==> src/rtl/paralelo_serial_pkg.sv <==
// Shared constants and types for the serial link transmit/receive pair.
// The receiver uses the same COM/IDLE symbols to lock and to strip filler.
package ps_pkg;

    localparam logic [7:0] COM_SYMBOL  = 8'hBC;
    localparam logic [7:0] IDLE_SYMBOL = 8'h7C;

    typedef enum logic {
        SYNC,
        ACTIVE
    } ps_state_e;

endpackage

==> src/rtl/paralelo_serial_if.sv <==
// Byte-side handshake and serial-side outputs of the transmitter.
// The master is the byte producer; the slave is paralelo_serial.
interface paralelo_serial_if;

    logic [7:0] data_in;
    logic       valid_in;
    logic       in_ready;
    logic       data_out;
    logic       sym_start;
    logic       active_out;

    modport master (
        output data_in,
        output valid_in,
        input  in_ready,
        input  data_out,
        input  sym_start,
        input  active_out
    );

    modport slave (
        input  data_in,
        input  valid_in,
        output in_ready,
        output data_out,
        output sym_start,
        output active_out
    );

endinterface

==> src/rtl/paralelo_serial_shift8.sv <==
// 8-bit MSB-first load/shift register with its bit counter.
// load is high on the last bit of a symbol, so the next edge loads a new one.
module ps_shift8 (
    input  logic       clk,
    input  logic       reset,
    input  logic [7:0] next_sym,
    output logic       load,
    output logic       msb,
    output logic [2:0] bit_cnt
);

    logic [7:0] shreg_q;
    logic [2:0] bit_cnt_q;

    assign load    = (bit_cnt_q == 3'd7);
    assign msb     = shreg_q[7];
    assign bit_cnt = bit_cnt_q;

    // bit_cnt resets to 7 so the very first edge out of reset is a load edge.
    always_ff @(posedge clk) begin
        if (reset) begin
            shreg_q   <= '0;
            bit_cnt_q <= 3'd7;
        end else if (load) begin
            shreg_q   <= next_sym;
            bit_cnt_q <= 3'd0;
        end else begin
            shreg_q   <= {shreg_q[6:0], 1'b0};
            bit_cnt_q <= bit_cnt_q + 3'd1;
        end
    end

endmodule

==> src/rtl/paralelo_serial.sv <==
// Parallel-to-serial transmitter: COM run after reset for receiver lock,
// then one data byte or IDLE per 8-cycle slot through a one-deep holding register.
module paralelo_serial
    import ps_pkg::*;
#(
    parameter int unsigned SYNC_COUNT  = 4,
    parameter logic [7:0]  COM_SYMBOL  = ps_pkg::COM_SYMBOL,
    parameter logic [7:0]  IDLE_SYMBOL = ps_pkg::IDLE_SYMBOL
) (
    input  logic               clk_32f,
    input  logic               reset,
    paralelo_serial_if.slave   bus
);

    localparam int unsigned SyncW = (SYNC_COUNT > 0) ? $clog2(SYNC_COUNT + 1) : 1;
    localparam logic [SyncW-1:0] SyncMax = SyncW'(SYNC_COUNT);

    ps_state_e        state_q;
    logic [SyncW-1:0] sync_cnt_q;
    logic [7:0]       hold_reg_q;
    logic             hold_valid_q;

    logic       load;
    logic       msb;
    logic [2:0] bit_cnt;
    logic [7:0] next_sym;
    logic       sync_phase;
    logic       in_ready;
    logic       xfer;

    assign sync_phase = (state_q == SYNC) && (sync_cnt_q < SyncMax);
    assign in_ready   = (state_q == ACTIVE) && !hold_valid_q;
    assign xfer       = bus.valid_in && in_ready;

    always_comb begin
        next_sym = IDLE_SYMBOL;
        if (sync_phase) begin
            next_sym = COM_SYMBOL;
        end else if (hold_valid_q) begin
            next_sym = hold_reg_q;
        end
    end

    // A byte accepted on a load edge lands in hold_reg; that slot stays IDLE.
    always_ff @(posedge clk_32f) begin
        if (reset) begin
            state_q      <= SYNC;
            sync_cnt_q   <= '0;
            hold_valid_q <= 1'b0;
        end else begin
            if (load) begin
                if (sync_phase) begin
                    sync_cnt_q <= sync_cnt_q + 1'b1;
                end else begin
                    state_q      <= ACTIVE;
                    hold_valid_q <= 1'b0;
                end
            end
            if (xfer) begin
                hold_reg_q   <= bus.data_in;
                hold_valid_q <= 1'b1;
            end
        end
    end

    ps_shift8 u_shift8 (
        .clk      (clk_32f),
        .reset    (reset),
        .next_sym (next_sym),
        .load     (load),
        .msb      (msb),
        .bit_cnt  (bit_cnt)
    );

    assign bus.data_out   = msb;
    assign bus.in_ready   = in_ready;
    assign bus.active_out = (state_q == ACTIVE);
    assign bus.sym_start  = (bit_cnt == 3'd0) && ((state_q == ACTIVE) || (sync_cnt_q != '0));

endmodule
==> src/flat_wrapper.sv <==
// flat-port wrapper written by rule: the top's interface ports become plain ports
module paralelo_serial_flat import ps_pkg::*;
#(
    parameter int unsigned SYNC_COUNT  = 4,
    parameter logic [7:0]  COM_SYMBOL  = ps_pkg::COM_SYMBOL,
    parameter logic [7:0]  IDLE_SYMBOL = ps_pkg::IDLE_SYMBOL
)
  (clk_32f, reset, bus_data_in, bus_valid_in, bus_in_ready, bus_data_out, bus_sym_start, bus_active_out);
  paralelo_serial_if bus_i ();
  input  logic clk_32f;
  input  logic reset;
  input wire logic [$bits(bus_i.data_in)-1:0] bus_data_in;
  input wire logic [$bits(bus_i.valid_in)-1:0] bus_valid_in;
  output wire logic [$bits(bus_i.in_ready)-1:0] bus_in_ready;
  output wire logic [$bits(bus_i.data_out)-1:0] bus_data_out;
  output wire logic [$bits(bus_i.sym_start)-1:0] bus_sym_start;
  output wire logic [$bits(bus_i.active_out)-1:0] bus_active_out;
  assign bus_i.data_in = bus_data_in;
  assign bus_i.valid_in = bus_valid_in;
  assign bus_in_ready = bus_i.in_ready;
  assign bus_data_out = bus_i.data_out;
  assign bus_sym_start = bus_i.sym_start;
  assign bus_active_out = bus_i.active_out;
  paralelo_serial #(.SYNC_COUNT(SYNC_COUNT), .COM_SYMBOL(COM_SYMBOL), .IDLE_SYMBOL(IDLE_SYMBOL)) u_core (.clk_32f(clk_32f), .reset(reset), .bus(bus_i));
endmodule
==> config.mk <==
export PLATFORM = asap7
export DESIGN_NAME = paralelo_serial_flat
export DESIGN_NICKNAME = d
export VERILOG_FILES = /design/src/rtl/paralelo_serial_pkg.sv /design/src/rtl/paralelo_serial_if.sv /design/src/rtl/paralelo_serial_shift8.sv /design/src/rtl/paralelo_serial.sv /design/src/flat_wrapper.sv
export SDC_FILE = /design/constraint.sdc
export NUM_CORES = 1
export LEC_CHECK = 0
export BUFFER_PORTS_ARGS = -buffer_cell BUFx4_ASAP7_75t_R
export CORE_ASPECT_RATIO = 0.75
export CORE_MARGIN = 2.5
export CORE_UTILIZATION = 35
export CORNER = WC
export CTS_BUF_LIST = BUFx2_ASAP7_75t_R
export DETAILED_ROUTE_END_ITERATION = 8
export GPL_TIMING_DRIVEN = 0
export PLACE_DENSITY = 0.65
export SYNTH_ARGS = -nofsm -noshare
export SYNTH_HDL_FRONTEND = slang
export SYNTH_SLANG_ARGS = --single-unit
==> constraint.sdc <==
# times in ps, capacitances in fF
create_clock -name clk_32f -period 550 [get_ports clk_32f]
set_input_delay 165 -clock clk_32f [delete_from_list [all_inputs] [get_ports clk_32f]]
set_output_delay 165 -clock clk_32f [all_outputs]
set_load 10 [all_outputs]
==> results by group, run 1 <==
Critical path
  – Start of the worst register-to-register path: u_core.u_shift8.bit_cnt[1]
  – Crit-path slowest cell: DFFHQNx1
  – Reg2reg setup slack: 219 ps
  – CP required: slightly below 400 ps
  – CP cell instances: AND4x1 > INVx1 > AND4x2 > BUFx4
  – FF-to-FF End: u_core.u_shift8.shreg_q[0]
  – CP Max Fanout: 5
  – Worst path buffer plus inverter count: 2
  – WP data arrival: between 300 and 400 ps
  – Largest stage delay on the critical path: 117 ps
  – Reg2Reg Depth: 4
  – Critical path type: reg -> out
  – Family with the most delay on the worst path: flip-flops
  – Crit path launch type: flip-flop
  – Critical Path Sink Type: output port

Clock network
  – # hold bufs at CTS: 0
  – Reg clk slew, reported paths: around 56 ps
  – Clock Tree Root: BUFx2
  – H-tree depth: 1
  – CTS tree: done
  – Clock latency on the worst-skew pair: 70 ps
  – CTS Buf Count: 3
  – CTS Sinks: 24
  – CTS max path bufs: 2
  – Resized Gates After CTS: 0
  – Setup repair bufs after CTS: 0

Floorplanning
  – Die Y: ~11 um
  – Row cnt: 20
  – Die Span X: 12.5 um
  – Core ar.: 40.2 um^2
  – Initial core utilization: 0.370
  – Area of the die: 133 um^2
  – I/O pins: 15

Layout
  – Most frequent cells in the layout: DFFHQNx1, INVx1, BUFx4
  – Diodes inserted: 0
  – Design area: 17.7 um^2
  – Most common cell after layout, fill and taps aside: DFFHQNx1
  – Layout cell share with drive strength beyond 1: 0.331
  – Fin util: 0.439
  – Non-Filler Instances: roughly 160
  – Layout area overhead: 18.9%
  – Final net count: 134
  – Fill count: 203

Drt
  – Drt pass-1 iters: 2
  – M2 WL: 109 um
  – # DRC: 0
  – Detail Route Antenna Nets: 0
  – Vias: 938
  – WL M3: 116 um
  – Top layer used by detailed routing: M5
  – WL per Instance: 1.65 um
  – DR iter-0 viols: 35
  – Vias per Instance: 5.83
  – WL final: 265 um
  – M4 Wirelength: 35 um

Timing
  – Slew Limit Fails: 0
  – Max Clk Rate: between 1500 and 2000 MHz
  – Setup_tns: 0 ps
  – Final setup margin: a little under 40 ps
  – RSZ-0062 raised after global routing: no
  – Post-route clock skew: 6.22 ps
  – Tmin final: 511 ps
  – Setup violations, final: 0
  – Final cycle utilization of the critical path: 0.929
  – Hold Fails Final Rpt: 0
  – Slew headroom: 0.730
  – Worst Max-Slew Pin Slew: around 86 ps

Logic synthesis
  – Compound-gate portion of the synthesized area: 0.209
  – Mapped Cells: 104
  – XOR/XNOR Fraction of Synth Area: 0.0108
  – Post-Syn Area: 14.9 um^2
  – Post-synthesis simple-gate area fraction: 0.205
  – Yosys warning count: 1
  – Sequential area share after synthesis: 0.471
  – Yosys cell types: 32
  – Largest family of logic cells by synthesized area: compound AO/OA/AOI/OAI gates
  – Syn avg cell area: about 0.14 um^2
  – Syn nets: 115
  – Post-synthesis adder-cell area fraction: 0
  – Synthesis-stage register bit count: 24

Global routing
  – GRT Total Usage: 0.0257
  – First-pass GRT wire length: 430 um
  – Largest net degree at the start of global routing: 13
  – Number of global-route vias before repair: roughly 920
  – Overflow after GRT: 0

Worst hold path
  – Worst Hold Class: reg -> reg
  – Hold EP: u_core.u_shift8.shreg_q[4]
  – Hold path depth: 1
  – Hold wc startpoint: u_core.u_shift8.shreg_q[3]

Run status
  – Status: finished, final reports clean

Placement
  – Dpl cell area: 17.5 um^2
  – IO buf count: 14
  – Pre-CTS WS: 127 ps
  – Routability Congestion: 0.487
  – Post-DP HPWL: 208 um
  – Placed insts: between 150 and 200

Flow run
  – Maxcap violations: 0

Power
  – P_leak: 209 nW
  – Pwr dens: 4750 nW/um^2
  – Max VDD drop: 1.34 mV
power by group:
part	internal, mW	total [mW]	switching (mW)
Combinational	0.00877	0.0171	0.00816
Clock	0.00444	0.0153	0.0109
Sequential	0.0484	0.0515	0.00308
Total	0.0616	0.0839	0.0221
final cells by class:
type	instances	area, um^2	area share
Inverter	17	0.773	0.0437
Tap cell	40	1.17	0.0660
Clock buffer	3	0.219	0.0124
Timing Repair Buffer	14	1.43	0.0808
Sequential cell	24	7.00	0.396
Buffer	8	0.787	0.0445
Multi-Input combinational cell	55	6.31	0.357
stage by stage:
stage	hold WS [ps]	power (mW)
floorplan	76.4	0.0665
global placement	77.7	0.0702
detailed placement	78.1	0.0705
CTS	75.3	0.0844
global route	81.8	0.0865
finish	74.3	0.0839
sequential cells by signal (all words and copies together), names as in the netlist:
name	flops
u_core.bus.active_out	1
u_core.hold_reg_q	8
u_core.hold_valid_q	1
u_core.sync_cnt_q	3
u_core.u_shift8.bit_cnt	3
u_core.u_shift8.shreg_q	8
worst max path at each step:
stage,to,slack (ps),start,cells past startpoint
3_3_place_gp,bus_sym_start,127,u_core.bus.active_out,5
2_1_floorplan,bus_in_ready,136,u_core.bus.active_out,3
5_1_grt,bus_sym_start,28,u_core.bus.active_out,5
6_report,bus_sym_start,39,u_core.sync_cnt_q[2],4
3_5_place_dp,bus_sym_start,127,u_core.bus.active_out,5
4_1_cts,bus_sym_start,38,u_core.bus.active_out,5
cell families (layout without fill, tap and decap cells):
group                     Yosys count  count (layout)
and+or+nand+nor                    29              29
AOI/OAI and AO/OA                  25              25
buffers and inverters              25              42
DFF                                24              24
xor gates and xnor gates            1               1
metal layers:
layer,vias up,GRT usage
M3,35,0.0441
M6,0,0
M7,-,0
M1,400,-
M5,0,0.00372
M4,5,0.0228
M2,498,0.0562
synthesized netlist by cell type (all sizes together):
master  count  share of area
AOI221      4          0.055
INV        17          0.052
AOI211      1          0.012
AND5        8          0.063
AND2        2          0.012
DFFHQN     24           0.47
AND4        2          0.015
OR4         3          0.022
OAI21       1         0.0078
AND3        2          0.012
AO32        1         0.0078
XNOR2       1          0.011
OR2         2          0.014
OA21        1         0.0069
NOR3        1          0.011
NOR2        2          0.016
BUF         8          0.053
AOI21       3          0.024
OR3         3          0.019
AO21       11          0.065
AO31        1          0.016
NAND2       4          0.024
OA211       2          0.016
(Power assumes the default switching activity.)
==> inputs of run 2 (changes only) <==
--- a/config.mk
+++ b/config.mk
@@ -8,12 +8,12 @@
 export BUFFER_PORTS_ARGS = -buffer_cell BUFx4_ASAP7_75t_R
 export CORE_ASPECT_RATIO = 0.75
 export CORE_MARGIN = 2.5
-export CORE_UTILIZATION = 35
+export CORE_UTILIZATION = 62
 export CORNER = WC
 export CTS_BUF_LIST = BUFx2_ASAP7_75t_R
 export DETAILED_ROUTE_END_ITERATION = 8
 export GPL_TIMING_DRIVEN = 0
-export PLACE_DENSITY = 0.65
+export PLACE_DENSITY = 0.95
 export SYNTH_ARGS = -nofsm -noshare
 export SYNTH_HDL_FRONTEND = slang
 export SYNTH_SLANG_ARGS = --single-unit
==> results by group, run 2 (synthesized netlist as in run 1, its figures left out) <==
Drt
  – Vias per Instance: 6.70 (+15%)
  – WL per Instance: 1.76 um (+6.8%)
  – WL final: 262 um (-1.1%)
  – Drt pass-1 iters: 2 (unchanged)
  – DR iter-0 viols: 35 (unchanged)
  – # DRC: 0 (unchanged)
  – Vias: 998 (+6.4%)
  – Detail Route Antenna Nets: 0 (unchanged)

Power
  – Switching pwr: 22.4 uW (+1.1%)
  – Power Total: 84.2 uW (+0.30%)
  – P_leak: 209 nW (unchanged)
  – Clk network pwr share: 0.183 (about the same)
  – Switching share of power: 0.266 (+0.00215)
  – Max VDD drop: 2.87 mV (+110%)
  – Pwr dens: 4860 nW/um^2 (+2.3%)
  – Comb pwr share: 0.202 (about the same)
  – Internal: 61.6 uW (about the same)
  – Reg power frac: 0.614 (about the same)

Layout
  – Diodes inserted: 0 (unchanged)
  – Fill count: 81 (-60%)
  – Layout cell share with drive strength beyond 1: 0.331 (unchanged)
  – Top Registers: u_core.hold_reg_q x8, u_core.u_shift8.shreg_q x8
  – Design area: 17.3 um^2 (-2.0%)
  – Final net count: 134 (unchanged)
  – Most common cell after layout, fill and taps aside: DFFHQNx1
  – Most frequent cells in the layout: DFFHQNx1, INVx1, BUFx4
  – Layout area overhead: 16.6%

Placement
  – Dpl cell area: 17.1 um^2 (-2.0%)
  – IO buf count: 14 (unchanged)
  – Routability Congestion: 0.460 (-5.7%)
  – Pre-CTS WS: 129 ps (+1.54 ps)
  – Post-DP HPWL: 205 um (-1.7%)

Floorplanning
  – Core ar.: 21.2 um^2 (-47%)
  – Initial core utilization: 0.701 (+0.331)
  – I/O pins: 15 (unchanged)
  – Die Span X: 10.7 um (-15%)
  – Row cnt: 14 (-30%)
  – Die Y: 9.24 um (-13%)
  – Area of the die: 98.5 um^2 (-26%)

Global routing
  – Largest net degree at the start of global routing: 13 (unchanged)
  – Overflow after GRT: 0 (unchanged)
  – Number of global-route vias before repair: 908 (-0.98%)
  – First-pass GRT wire length: 432 um (+0.47%)
  – GRT Total Usage: 0.0336 (+0.00787)

Clock network
  – Clock Tree Root: BUFx2
  – H-tree depth: 1 (unchanged)
  – Clock latency on the worst-skew pair: 72 ps (+2 ps)
  – CTS tree: done
  – CTS Sinks: 24 (unchanged)
  – CTS Buf Count: 3 (unchanged)
  – # hold bufs at CTS: 0 (unchanged)
  – Resized Gates After CTS: 0 (unchanged)
  – Setup repair bufs after CTS: 0 (unchanged)
  – CTS max path bufs: 2 (unchanged)
  – Reg clk slew, reported paths: 59 ps (+2 ps)

Critical path
  – Family with the most delay on the worst path: buffers and inverters
  – CP required: 385 ps (about the same)
  – WP data arrival: 347 ps (about the same)
  – Worst path buffer plus inverter count: 3 (+1)
  – Critical path type: reg -> out
  – Crit path launch type: flip-flop
  – Start of the worst register-to-register path: u_core.u_shift8.bit_cnt[0]
  – Reg2Reg Depth: 5 (+1)
  – CP Max Fanout: 7 (+2)
  – Largest stage delay on the critical path: 85 ps (-32 ps)
  – Crit-path slowest cell: DFFHQNx1
  – Reg2reg setup slack: 223 ps (+4 ps)
  – CP cell instances: BUFx5 > AND4x1 > INVx1 > AND4x2 > BUFx4
  – FF-to-FF End: u_core.u_shift8.shreg_q[0]
  – Critical Path Sink Type: output port
  – Crit path from: u_core.bus.active_out

Timing
  – Worst Max-Slew Pin Slew: 88.8 ps (+2.41 ps)
  – Post-route clock skew: 8.06 ps (+1.84 ps)
  – Setup_tns: 0 ps (unchanged)
  – Setup violations, final: 0 (unchanged)
  – Slew Limit Fails: 0 (unchanged)
  – Final cycle utilization of the critical path: 0.930 (+0.00139)
  – Final setup margin: 38.3 ps (-0.764 ps)
  – Max Clk Rate: 1950 MHz (-0.15%)
  – Hold Fails Final Rpt: 0 (unchanged)
  – RSZ-0062 raised after global routing: no
  – Tmin final: 512 ps (+0.763 ps)
  – Slew headroom: 0.722 (-0.00754)

Flow run
  – Maxcap violations: 0 (unchanged)

Worst hold path
  – Hold wc startpoint: u_core.u_shift8.shreg_q[6]
  – Hold EP: u_core.u_shift8.shreg_q[7]
  – Worst Hold Class: reg -> reg
  – Hold path depth: 1 (unchanged)

Run status
  – Status: finished, final reports clean
[run 2: final cells by class]
cell class | count | area, um^2 | share of cell area
Buffer | 8 | 0.787 | 0.0454
Clock buffer | 3 | 0.219 | 0.0126
Inverter | 17 | 0.773 | 0.0446
Multi-Input combinational cell | 55 | 6.31 | 0.364
Sequential cell | 24 | 7.00 | 0.404
Tap cell | 28 | 0.816 | 0.0471
Timing Repair Buffer | 14 | 1.43 | 0.0824
[run 2: metal layers]
metal / track usage / wire length, um
M7: 0 / 0
M6: 0 / 0
M5: 0.0106 / 12
M4: 0.0267 / 40
M3: 0.0537 / 112
M2: 0.0757 / 96
[run 2: power groups by stage]
stage	Sequential (mW)	Combinational, mW	Clock [mW]
3_3_place_gp	0.0534	0.0166	0
2_1_floorplan	0.0530	0.0135	0
5_1_grt	0.0520	0.0179	0.0170
4_1_cts	0.0517	0.0171	0.0157
3_5_place_dp	0.0534	0.0171	0
6_report	0.0517	0.0170	0.0154
[run 2: per-stage QoR]
stage | hold WS (ps) | cells | util
finish | 77.4 | 149 | 0.817
global placement | 76.9 | 146 | 0.806
detailed placement | 78.9 | 146 | 0.806
global route | 81.8 | 149 | 0.817
CTS | 77.9 | 149 | 0.817
floorplan | 76.4 | 104 | -
[run 2: worst max path at each step]
stage                         end  slack (ps)  cells after the start
global route        bus_sym_start          28                      5
finish              bus_sym_start          38                      5
global placement    bus_sym_start         128                      5
floorplan            bus_in_ready         136                      3
detailed placement  bus_sym_start         129                      5
CTS                 bus_sym_start          37                      5
==> inputs of run 3 (changes only) <==
--- a/config.mk
+++ b/config.mk
@@ -8,12 +8,13 @@
 export BUFFER_PORTS_ARGS = -buffer_cell BUFx4_ASAP7_75t_R
 export CORE_ASPECT_RATIO = 0.75
 export CORE_MARGIN = 2.5
-export CORE_UTILIZATION = 62
+export CORE_UTILIZATION = 30
 export CORNER = WC
 export CTS_BUF_LIST = BUFx2_ASAP7_75t_R
 export DETAILED_ROUTE_END_ITERATION = 8
 export GPL_TIMING_DRIVEN = 0
-export PLACE_DENSITY = 0.95
+export PLACE_DENSITY = 0.59
+export RECOVER_POWER = 50
 export SYNTH_ARGS = -nofsm -noshare
 export SYNTH_HDL_FRONTEND = slang
 export SYNTH_SLANG_ARGS = --single-unit
==> results by group, run 3 (synthesized netlist as in run 1, its figures left out) <==
Critical path
  – CP required: 385 ps (about the same)
  – Reg2Reg Depth: 5 (unchanged)
  – Crit-path slowest cell: DFFHQNx1
  – WP data arrival: 347 ps (about the same)
  – CP Max Fanout: 7 (unchanged)
  – FF-to-FF End: u_core.u_shift8.shreg_q[0]
  – Reg2reg setup slack: 197 ps (-27 ps)
  – Crit path launch type: flip-flop
  – Largest stage delay on the critical path: 85 ps (about the same)
  – CP cell instances: BUFx5 > AND4x1 > INVx1 > AND4x2 > BUFx4
  – Critical path type: reg -> out
  – Start of the worst register-to-register path: u_core.u_shift8.bit_cnt[0]
  – Critical Path Sink Type: output port

Run status
  – Status: finished, final reports clean

Timing
  – Setup_tns: 0 ps (unchanged)
  – RSZ-0062 raised after global routing: no
  – Setup violations, final: 0 (unchanged)
  – Slew headroom: 0.715 (-0.00729)
  – Tmin final: 512 ps (+0.710 ps)
  – Max Clk Rate: 1950 MHz (-0.14%)
  – Post-route clock skew: 6.38 ps (-1.68 ps)
  – Hold Fails Final Rpt: 0 (unchanged)
  – Final setup margin: 37.6 ps (-0.710 ps)
  – Worst Max-Slew Pin Slew: 91.2 ps (+2.33 ps)
  – Slew Limit Fails: 0 (unchanged)
  – Final cycle utilization of the critical path: 0.932 (+0.00129)

Clock network
  – CTS Buf Count: 3 (unchanged)
  – Reg clk slew, reported paths: 59 ps (about the same)
  – Resized Gates After CTS: 0 (unchanged)
  – Clock latency on the worst-skew pair: 71 ps (about the same)
  – CTS max path bufs: 2 (unchanged)
  – H-tree depth: 1 (unchanged)
  – CTS tree: done
  – Clock Tree Root: BUFx2
  – Setup repair bufs after CTS: 0 (unchanged)
  – # hold bufs at CTS: 0 (unchanged)
  – CTS Sinks: 24 (unchanged)

Global routing
  – Number of global-route vias before repair: 933 (+2.8%)
  – Overflow after GRT: 0 (unchanged)
  – First-pass GRT wire length: 439 um (+1.6%)
  – Largest net degree at the start of global routing: 13 (unchanged)
  – GRT Total Usage: 0.0236 (-0.00997)

Layout
  – Non-Filler Instances: 163 (+9.4%)
  – Top Registers: u_core.hold_reg_q x8, u_core.u_shift8.shreg_q x8
  – Layout area overhead: 17.9%
  – Most frequent cells in the layout: DFFHQNx1, INVx1, BUFx4
  – Final net count: 134 (unchanged)
  – Diodes inserted: 0 (unchanged)
  – Most common cell after layout, fill and taps aside: DFFHQNx1
  – Layout cell share with drive strength beyond 1: 0.322 (-0.00826)
  – Fin util: 0.384 (-0.432)

Drt
  – Vias: 908 (-9.0%)
  – Detail Route Antenna Nets: 0 (unchanged)
  – M4 Wirelength: 32 um (-20%)
  – # DRC: 0 (unchanged)
  – WL final: 274 um (+4.6%)
  – Vias per Instance: 5.57 (-17%)
  – WL per Instance: 1.68 um (-4.4%)
  – WL M3: 120 um (+7.1%)
  – M2 WL: 115 um (+20%)
  – DR iter-0 viols: 52 (+49%)
  – Drt pass-1 iters: 2 (unchanged)

Power
  – Comb pwr share: 0.194 (-0.008)
  – Reg power frac: 0.618 (+0.004)
  – Switching pwr: 22.3 uW (-0.36%)
  – Pwr dens: 4760 nW/um^2 (-1.9%)
  – Power Total: 83.6 uW (-0.73%)
  – Internal: 61.1 uW (-0.85%)
  – P_leak: 204 nW (-2.5%)
  – Switching share of power: 0.267 (+0.000966)
  – Max VDD drop: 1.48 mV (-48%)
  – Clk network pwr share: 0.189 (+0.006)

Floorplanning
  – Core ar.: 45.6 um^2 (+110%)
  – Initial core utilization: 0.326 (-0.375)
  – Die Y: 11.1 um (+20%)
  – Die Span X: 13.1 um (+23%)
  – I/O pins: 15 (unchanged)
  – Area of the die: 146 um^2 (+48%)
  – Row cnt: 21 (+7)

Placement
  – Routability Congestion: 0.485 (+5.5%)
  – Post-DP HPWL: 212 um (+3.8%)
  – Pre-CTS WS: 128 ps (-1.06 ps)
  – IO buf count: 14 (unchanged)
  – Placed insts: 160 (+9.6%)

Worst hold path
  – Hold wc startpoint: u_core.u_shift8.shreg_q[3]
  – Hold EP: u_core.u_shift8.shreg_q[4]
  – Hold path depth: 1 (unchanged)
  – Worst Hold Class: reg -> reg

Flow run
  – Maxcap violations: 0 (unchanged)
==> run 3: cell count changes in the layout (fill, tap and decap cells not counted) <==
cell	change
BUFx2	+2
BUFx6f	-2
NOR2x1	+1
NOR2x2	-1
==> run 3: area by class of cell <==
cell class                      instances  area, um^2
Clock buffer                            3       0.219
Sequential cell                        24        7.00
Tap cell                               42        1.22
Multi-Input combinational cell         55        6.25
Fill cell                             239        28.1
Buffer                                  8       0.642
Inverter                               17       0.773
Timing Repair Buffer                   14        1.43
==> run 3: routing by layer <==
metal  GRT usage  up-vias  part of all wire
M1             -      400                 -
M2        0.0485      469              0.42
M3        0.0405       33              0.44
M4        0.0219        6              0.12
M5       0.00559        0             0.022
M6             0        0                 0
M7             0        -                 0
==> run 3: worst max path at each step <==
stage / startpoint / to / slack (ps) / cells past startpoint
CTS: u_core.bus.active_out / bus_sym_start / 36 / 5
detailed placement: u_core.bus.active_out / bus_sym_start / 128 / 5
finish: u_core.bus.active_out / bus_sym_start / 38 / 5
floorplan: u_core.bus.active_out / bus_in_ready / 136 / 3
global route: u_core.bus.active_out / bus_sym_start / 24 / 5
global placement: u_core.bus.active_out / bus_sym_start / 127 / 5
==> run 3: metrics by stage <==
stage / area [um^2] / hold WS [ps]
2_1_floorplan: 14.9 / 76.4
4_1_cts: 17.7 / 76.1
3_5_place_dp: 17.5 / 79.8
3_3_place_gp: 17.5 / 79.8
5_1_grt: 17.5 / 78.1
6_report: 17.5 / 74.3
==> run 3: power groups by stage <==
stage,sequential (mW),combinational (mW),clock [mW]
after global routing,0.0520,0.0171,0.0172
after floorplan,0.0530,0.0135,0
after CTS,0.0517,0.0171,0.0161
after detailed placement,0.0534,0.0170,0
final,0.0516,0.0162,0.0158
after global placement,0.0533,0.0169,0
==> run 3: critical path, delay by kind of cell (launching register included) <==
family / cells / cell delay, ps
buffers and inverters: 3 / 111
DFF: 1 / 85
and+or+nand+nor: 2 / 79
